### config.mk
export PLATFORM = ihp-sg13g2
export DESIGN_NAME = logic_op_sequencer
export DESIGN_NICKNAME = d
export VERILOG_FILES = /design/src/rtl/logic_op_pkg.sv /design/src/rtl/sync_fifo.sv /design/src/rtl/logic_op_sequencer.sv
export SDC_FILE = /design/constraint.sdc
export NUM_CORES = 1
export LEC_CHECK = 0
export BUFFER_PORTS_ARGS = -buffer_cell sg13g2_buf_2
export CORE_AREA = 25 25 207 210
export CTS_BUF_LIST = sg13g2_buf_8
export DETAILED_ROUTE_END_ITERATION = 6
export DIE_AREA = 0 0 232 235
export SLEW_MARGIN = 20
export SYNTH_ARGS = -nofsm -noshare
export SYNTH_HDL_FRONTEND = slang
export SYNTH_SLANG_ARGS = --single-unit
export TNS_END_PERCENT = 10
### constraint.sdc
create_clock -name clk -period 3.4 [get_ports clk]
set_input_delay 0.51 -clock clk [delete_from_list [all_inputs] [get_ports clk]]
set_output_delay 0.51 -clock clk [all_outputs]
set_load 0.02 [all_outputs]
### src/rtl/logic_op_pkg.sv
// Shared definitions for the logic-unit sequencer: opcode map, request record
// and the opcode legality helper.
package logic_op_pkg;

  localparam int unsigned DATA_W = 8;

  localparam logic [7:0] OP_AND  = 8'h01;
  localparam logic [7:0] OP_OR   = 8'h02;
  localparam logic [7:0] OP_XOR  = 8'h03;
  localparam logic [7:0] OP_NAND = 8'h04;
  localparam logic [7:0] OP_NOR  = 8'h05;
  localparam logic [7:0] OP_XNOR = 8'h06;
  localparam logic [7:0] OP_NOT  = 8'h07;

  typedef struct packed {
    logic [7:0]        opcode;
    logic [DATA_W-1:0] a;
    logic [DATA_W-1:0] b;
  } logic_req_t;

  function automatic logic is_legal_op(input logic [7:0] op);
    return (op >= OP_AND) && (op <= OP_NOT);
  endfunction

endpackage

### src/rtl/sync_fifo.sv
// Single-clock FIFO with head-of-queue read-out; full/empty derive from count.
// Push while full and pop while empty are ignored.
module sync_fifo #(
  parameter int unsigned WIDTH = 8,
  parameter int unsigned DEPTH = 4
) (
  input  logic                         clk,
  input  logic                         rst_n,
  input  logic                         flush,
  input  logic                         push,
  input  logic [WIDTH-1:0]             wdata,
  input  logic                         pop,
  output logic [WIDTH-1:0]             rdata,
  output logic [$clog2(DEPTH+1)-1:0]   count
);

  localparam int unsigned PTR_W = $clog2(DEPTH);
  localparam int unsigned CNT_W = $clog2(DEPTH + 1);
  localparam logic [PTR_W-1:0] PTR_ONE  = PTR_W'(1);
  localparam logic [CNT_W-1:0] CNT_ONE  = CNT_W'(1);
  localparam logic [CNT_W-1:0] CNT_FULL = CNT_W'(DEPTH);

  logic [WIDTH-1:0] mem_q [DEPTH];
  logic [PTR_W-1:0] wr_ptr_q, wr_ptr_d;
  logic [PTR_W-1:0] rd_ptr_q, rd_ptr_d;
  logic [CNT_W-1:0] count_q, count_d;
  logic             push_s, pop_s;

  assign push_s = push && (count_q != CNT_FULL) && !flush;
  assign pop_s  = pop && (count_q != {CNT_W{1'b0}}) && !flush;
  assign rdata  = mem_q[rd_ptr_q];
  assign count  = count_q;

  // Pointer and occupancy next-state; flush empties the queue.
  always_comb begin
    wr_ptr_d = wr_ptr_q;
    rd_ptr_d = rd_ptr_q;
    count_d  = count_q;
    if (flush) begin
      wr_ptr_d = {PTR_W{1'b0}};
      rd_ptr_d = {PTR_W{1'b0}};
      count_d  = {CNT_W{1'b0}};
    end else begin
      if (push_s) wr_ptr_d = wr_ptr_q + PTR_ONE;
      else        wr_ptr_d = wr_ptr_q;
      if (pop_s)  rd_ptr_d = rd_ptr_q + PTR_ONE;
      else        rd_ptr_d = rd_ptr_q;
      case ({push_s, pop_s})
        2'b10:   count_d = count_q + CNT_ONE;
        2'b01:   count_d = count_q - CNT_ONE;
        default: count_d = count_q;
      endcase
    end
  end

  // Control state registers.
  always_ff @(posedge clk or negedge rst_n) begin
    if (!rst_n) begin
      wr_ptr_q <= {PTR_W{1'b0}};
      rd_ptr_q <= {PTR_W{1'b0}};
      count_q  <= {CNT_W{1'b0}};
    end else begin
      wr_ptr_q <= wr_ptr_d;
      rd_ptr_q <= rd_ptr_d;
      count_q  <= count_d;
    end
  end

  // Entry storage.
  always_ff @(posedge clk or negedge rst_n) begin
    if (!rst_n) begin
      for (int i = 0; i < DEPTH; i++) mem_q[i] <= {WIDTH{1'b0}};
    end else if (push_s) begin
      mem_q[wr_ptr_q] <= wdata;
    end
  end

endmodule

### src/rtl/logic_op_sequencer.sv
// Buffers logic-unit requests, issues one per cycle to the external unit and
// registers each result with zero/illegal status behind a valid/ready output.
module logic_op_sequencer
  import logic_op_pkg::*;
#(
  parameter int unsigned DEPTH = 4,
  parameter int unsigned W     = DATA_W
) (
  input  logic         clk,
  input  logic         rst_n,
  input  logic         flush,
  input  logic         in_valid,
  output logic         in_ready,
  input  logic [7:0]   in_opcode,
  input  logic [W-1:0] in_a,
  input  logic [W-1:0] in_b,
  output logic [7:0]   lu_opcode,
  output logic [W-1:0] lu_a,
  output logic [W-1:0] lu_b,
  input  logic [W-1:0] lu_y,
  output logic         out_valid,
  input  logic         out_ready,
  output logic [W-1:0] out_y,
  output logic [7:0]   out_opcode,
  output logic         out_zero,
  output logic         out_illegal,
  output logic [15:0]  issued_cnt
);

  localparam int unsigned CNT_W = $clog2(DEPTH + 1);
  localparam logic [CNT_W-1:0] CNT_FULL = CNT_W'(DEPTH);

  logic_req_t       wr_req_s, head_s;
  logic [CNT_W-1:0] fifo_count_s;
  logic             fifo_empty_s, push_s, issue_s, illegal_s;
  logic [W-1:0]     result_s;

  logic         out_valid_q, out_valid_d;
  logic [W-1:0] out_y_q, out_y_d;
  logic [7:0]   out_opcode_q, out_opcode_d;
  logic         out_zero_q, out_zero_d;
  logic         out_illegal_q, out_illegal_d;
  logic [15:0]  issued_cnt_q, issued_cnt_d;

  assign wr_req_s = '{opcode: in_opcode, a: in_a, b: in_b};

  sync_fifo #(
    .WIDTH ($bits(logic_req_t)),
    .DEPTH (DEPTH)
  ) u_req_fifo (
    .clk   (clk),
    .rst_n (rst_n),
    .flush (flush),
    .push  (push_s),
    .wdata (wr_req_s),
    .pop   (issue_s),
    .rdata (head_s),
    .count (fifo_count_s)
  );

  assign fifo_empty_s = (fifo_count_s == {CNT_W{1'b0}});
  assign in_ready     = (fifo_count_s != CNT_FULL) && !flush;
  assign push_s       = in_valid && in_ready;
  assign issue_s      = !fifo_empty_s && (!out_valid_q || out_ready) && !flush;

  // The stale head slot is masked so the logic unit sees zeros when idle.
  assign lu_opcode = fifo_empty_s ? 8'h00 : head_s.opcode;
  assign lu_a      = fifo_empty_s ? {W{1'b0}} : head_s.a;
  assign lu_b      = fifo_empty_s ? {W{1'b0}} : head_s.b;

  assign illegal_s = !is_legal_op(head_s.opcode);
  assign result_s  = illegal_s ? {W{1'b0}} : lu_y;

  // Output register next-state: flush drops the result, issue loads, consume clears.
  always_comb begin
    out_valid_d   = out_valid_q;
    out_y_d       = out_y_q;
    out_opcode_d  = out_opcode_q;
    out_zero_d    = out_zero_q;
    out_illegal_d = out_illegal_q;
    issued_cnt_d  = issued_cnt_q;
    if (flush) begin
      out_valid_d = 1'b0;
    end else if (issue_s) begin
      out_valid_d   = 1'b1;
      out_y_d       = result_s;
      out_opcode_d  = head_s.opcode;
      out_zero_d    = (result_s == {W{1'b0}});
      out_illegal_d = illegal_s;
      issued_cnt_d  = issued_cnt_q + 16'd1;
    end else if (out_valid_q && out_ready) begin
      out_valid_d = 1'b0;
    end else begin
      out_valid_d = out_valid_q;
    end
  end

  // Output and issue-counter registers.
  always_ff @(posedge clk or negedge rst_n) begin
    if (!rst_n) begin
      out_valid_q   <= 1'b0;
      out_y_q       <= {W{1'b0}};
      out_opcode_q  <= 8'h00;
      out_zero_q    <= 1'b0;
      out_illegal_q <= 1'b0;
      issued_cnt_q  <= 16'd0;
    end else begin
      out_valid_q   <= out_valid_d;
      out_y_q       <= out_y_d;
      out_opcode_q  <= out_opcode_d;
      out_zero_q    <= out_zero_d;
      out_illegal_q <= out_illegal_d;
      issued_cnt_q  <= issued_cnt_d;
    end
  end

  assign out_valid   = out_valid_q;
  assign out_y       = out_y_q;
  assign out_opcode  = out_opcode_q;
  assign out_zero    = out_zero_q;
  assign out_illegal = out_illegal_q;
  assign issued_cnt  = issued_cnt_q;

endmodule

Word level (Yosys, flattened, before mapping):

Index checks and enable logic that the tools add are counted.
W data, S select, Z words.

* add/sub/neg operators: 5
* equality and inequality tests: 3
* muxes and demuxes: 19
* bitwise gates (word level): 3
* reductions and logical operators: 24
* order comparisons: 5

Operators by type and width (number)
* $bwmux W96: 1
* $mux W24: 3
* $bmux W24 S2: 1
* $demux W24 S2: 1
* $mux W8: 4
* $add A16 B1 Y16 const B: 1
* $logic_and A1 B1 Y1: 11
* $reduce_bool A3 Y1: 3
* $ge A8 B1 Y1 const B: 1
* $le A8 B3 Y1 const B: 1
* $logic_not A8 Y1: 1
* $mux W2: 4
* $ge A3 B3 Y1 const B: 2
* $not A2 Y3: 2
* $pmux W3 S2: 1
* $add A2 B1 Y2 const B: 2
* $logic_not A1 Y1: 4
* $reduce_bool A2 Y1: 2
* $add A3 B1 Y3 const B: 1
* $logic_not A3 Y1: 1
* $lt A3 B1 Y1 const B: 1
* $mux W1: 3
* $mux W3: 1
* $ne A3 B3 Y1 const B: 1
* 6 further kinds: 6

* bits in registers: 138
* bits of input ports: 37
* output and inout port bits: 60

Longest topological paths before layout:

* word-level depth: 9
* gate-level depth with buffers: 8
* gate-level depth less buffers: 4

Hierarchy:

From an unflattened synthesis, not the netlist that was laid out.

* cells, all modules: 448
* area total of the unflattened synthesis: 11457.9 um^2

By module, submodules not included
* sync_fifo: sequential area each 5045.8 um^2, cells an instance 287, instances 1, area an instance 8438.8 um^2
* logic_op_sequencer: sequential area each 1714.6 um^2, cells an instance 161, instances 1, area an instance 3019.1 um^2

Worst setup path after synthesis:

Ideal clock, no wire load.

* path kind: reg2out
* start: reg u_req_fifo.rd_ptr_q[0]
* end: out lu_b[0]
* cell stages (with the launch flop): 6
* data required time: 2890 ps
* setup slack: 1903 ps
* data arrival time: 987 ps
* cell sequence: dfrbpq_1 -> buf_16 -> buf_4 -> buf_4 -> mux4_1 -> nor2b_1

* cells in the longest elaborated chain, start to end: 5

RTL lines
* start: declaration: RTL line sync_fifo.sv:25 `logic [PTR_W-1:0] rd_ptr_q, rd_ptr_d;`
* start signal: assignment: RTL line sync_fifo.sv:60 `rd_ptr_q <= {PTR_W{1'b0}};`
* start signal: assignment: RTL line sync_fifo.sv:64 `rd_ptr_q <= rd_ptr_d;`
* $not A2 Y3 (implied by the code): RTL line sync_fifo.sv:31 `assign rdata = mem_q[rd_ptr_q];`
* $bmux W24 S2: RTL line sync_fifo.sv:31
* $mux W24 (implied by the code) (2 in a row): RTL line sync_fifo.sv:31
* $mux W8: RTL line logic_op_sequencer.sv:69 `assign lu_b = fifo_empty_s ? {W{1'b0}} : head_s.b;`
* end: declaration: RTL line logic_op_sequencer.sv:19 `output logic [W-1:0] lu_b,`

Every way passes these cells. The select of a mux whose other input is x is not followed.

Worst setup path in the final report:

* start: reg u_req_fifo.rd_ptr_q[0]
* end: out lu_a[6]

* cells in the longest elaborated chain, start to end: 5

RTL lines
* $not A2 Y3 (implied by the code): RTL line sync_fifo.sv:31
* $bmux W24 S2: RTL line sync_fifo.sv:31
* $mux W24 (implied by the code) (2 in a row): RTL line sync_fifo.sv:31
* $mux W8: RTL line logic_op_sequencer.sv:68 `assign lu_a = fifo_empty_s ? {W{1'b0}} : head_s.a;`
* end: declaration: RTL line logic_op_sequencer.sv:18 `output logic [W-1:0] lu_a,`

Every way passes these cells. The select of a mux whose other input is x is not followed.

==> flow_summary.json <==
{
  "outcome": "finished with violations",
  "violations": "max-fanout violations",
  "clk_latency_ns": 0.30,
  "synth.avg_cell_area_um2": 25.98,
  "post_drt_wl_per_cell_um": 36.43,
  "drt_iter0_drc": 123,
  "cp.required_ns": 2.89,
  "area_growth_pct": 15.23,
  "arrival_ns": 1.57,
  "die_h_um": 235,
  "startpoint_type": "flip-flop",
  "cts.htree.levels": 5,
  "dieArea_um2": 54520,
  "synth.most_common_cell": "dfrbpq_1",
  "synthTopCellsByCount": "dfrbpq_1, mux2_1, nor2b_1",
  "max_freq_mhz": 480.1,
  "end_kind": "primary output",
  "skew_ns": 0.006475,
  "start_util_pct": 35.82,
  "crit_cells": 4,
  "die_w_um": 232,
  "grt_pass1_vias": 4628,
  "grt_pass1_wl_um": 34380,
  "cts_setup_buffers": 0,
  "rrSetupSlack_ns": 1.57,
  "synth_top_cell_by_area": "dfrbpq_1",
  "grt_antenna_before_repair": 0,
  "max_stage_delay_ns": 0.42,
  "clockBufferDepth": 3,
  "num_io_pins": 97,
  "finalHoldViolCount": 0,
  "drive_above_1_share_pct": 25.68,
  "dpl-instance-area_um2": 12380,
  "max_slew_margin_pct": 81.74,
  "synth_area_leaders": "dfrbpq_1, mux2_1, mux4_1",
  "fill_cells": 1937,
  "cts_resized": 0,
  "fin_crit_ns": 2.083,
  "core_area_um2": 32920,
  "rr_worst_depth": 6,
  "grt_usage_pct": 5.580,
  "hold_buffers": 0,
  "yosysUniqueCellTypes": 34,
  "leakagePower_uw": 1.302,
  "wirelength_metal2_um": 12000,
  "gp_congestion": 0.5511,
  "antenna_left": 0,
  "clock-sinks": 138,
  "io_buffers": 96,
  "timing.rr.end": "u_req_fifo.mem_q[56]",
  "drc_errors": 0,
  "grt_max_degree": 17,
  "synth_seq_area_share_pct": 57.32,
  "antenna_cells": 0,
  "synth_mux_area_share_pct": 24.14,
  "overflow": 0,
  "min_path_cells": 1,
  "reg2reg_from": "u_req_fifo.count[0]",
  "ys_warn_count": 1,
  "finalWirelength_um": 22700,
  "synth_simple_gate_area_share_pct": 8.523,
  "wl_metal3_um": 10500,
  "dp_slack_ns": 1.322,
  "clockRootBuffer": "buf_8",
  "worst_path_max_delay_cell": "buf_1",
  "cts_buffers": 49,
  "route.metal4.wl_um": 169,
  "period_share_pct": 61.27,
  "detailed_place_hpwl_um": 16840,
  "setup_violations": 0,
  "crit_fanout": 8,
  "synth_xor_area_share_pct": 2.215,
  "powerDensity_nw_per_um2": 385.1,
  "num-nets-final": 652,
  "highest_layer": "Metal5",
  "dr.pass1.iters": 4,
  "netlist_area_um2": 11790,
  "path_clk_slew_ns": 0.03,
  "cap_violations": 0,
  "tap_cells": 0,
  "layout_setup_ws_ns": 1.317,
  "crit_type": "flip-flop to primary output",
  "drt-vias-per-instance": 6.528,
  "fin_cells": 623,
  "synth_compound_area_share_pct": 1.845,
  "yosysTopAreaCellShare_pct": 57.32,
  "synth_nets": 491,
  "hold_slack_ns": 0.2740,
  "path_cells": "buf_1 -> mux4_1 -> nor2b_1 -> buf_2",
  "synth_comb_area_leader": "multiplexers",
  "tightest_slew_ns": 0.4578,
  "drv_fanout": 1,
  "placed_cells": 564,
  "ys_ff_latch": 138,
  "vias": 4067,
  "fin_area_um2": 13590,
  "cts_tree": "built",
  "tns_ns": 0,
  "crit_family": "buffers and inverters",
  "rsz0062_at_grt": "no",
  "drv_slew": 0,
  "hp-class": "flip-flop to flip-flop",
  "synthFlopType": "dfrbpq_1",
  "synthCells": 454,
  "critPathBufInv": 2,
  "whs_endpoint": "issued_cnt[15]",
  "floorplan.rows": 48,
  "hold_path.startpoint": "issued_cnt[15]",
  "vdd_drop_max_mv": 5.490
}
## worst max-delay path by stage
stage	startpoint	endpoint
2_1_floorplan	u_req_fifo.rd_ptr_q[0]	lu_b[0]
3_3_place_gp	in_valid	u_req_fifo.mem_q[78]
3_5_place_dp	in_valid	u_req_fifo.mem_q[75]
4_1_cts	u_req_fifo.rd_ptr_q[0]	lu_a[6]
5_1_grt	u_req_fifo.rd_ptr_q[0]	lu_a[6]
6_report	u_req_fifo.rd_ptr_q[0]	lu_a[6]
## registers in the layout, indices dropped and copies added (netlist names)
signal / flops
issued_cnt: 16
out_valid: 1
u_req_fifo.count: 3
out_zero: 1
u_req_fifo.wr_ptr_q: 2
out_illegal: 1
u_req_fifo.mem_q: 96
u_req_fifo.rd_ptr_q: 2
out_opcode: 8
out_y: 8
## kinds of logic (layout without fill, tap and decap cells)
group	Yosys count	count (layout)
flops	138	138
simple gates	100	100
compound gates	23	23
xor+xnor	18	18
buf+inv	45	214
mux	130	130
## stage by stage
stage / total power (uW) / util (%)
final: 5234 / 41.28
after global routing: 5426 / 41.28
after CTS: 5269 / 41.28
after detailed placement: 3656 / 37.60
after global placement: 3630 / 37.60
after floorplan: 3394 / -
## power breakdown
part	switching, uW	internal [uW]
Clock	536	1060
Sequential	151	2730
Combinational	328	421
Total	1020	4220
## cells in the final DEF (no fill, tap or decap)
master,netlist,routed
inv_1,8,18
nor3_1,5,5
nand3b_1,1,1
a22oi_1,3,3
and3_1,4,4
nor2b_1,27,27
nand2_1,15,15
nor2_2,1,1
a21oi_1,8,8
nand4_1,5,5
dfrbpq_1,138,138
or2_1,1,1
nand3_1,15,15
xor2_1,5,5
or3_2,1,1
nor4_2,5,5
nand2b_1,1,1
mux2_2,5,5
buf_1,5,49
and2_1,3,3
nor4_1,6,6
a21o_1,1,1
mux2_1,101,101
or4_1,2,2
mux4_1,24,24
o21ai_1,11,11
nor2_1,5,5
buf_8,12,49
buf_2,8,98
or3_1,2,2
xnor2_1,13,13
nor3_2,1,1
## layout make-up
cell class	instances	area (um^2)	area share, %
Clock inverter	10	54.43	0.4005
Inverter	8	43.55	0.3204
Timing Repair Buffer	147	1245	9.159
Clock buffer	49	1156	8.505
Multi-Input combinational cell	271	4331	31.87
Sequential cell	138	6760	49.75
## per-layer routing
layer,global-route usage (%),vias to the layer above
Metal4,0,2
Metal5,0,-
Metal3,9.496,38
Metal1,-,2104
Metal2,13.21,1923
No activity file was read; power rests on OpenSTA's default activity.
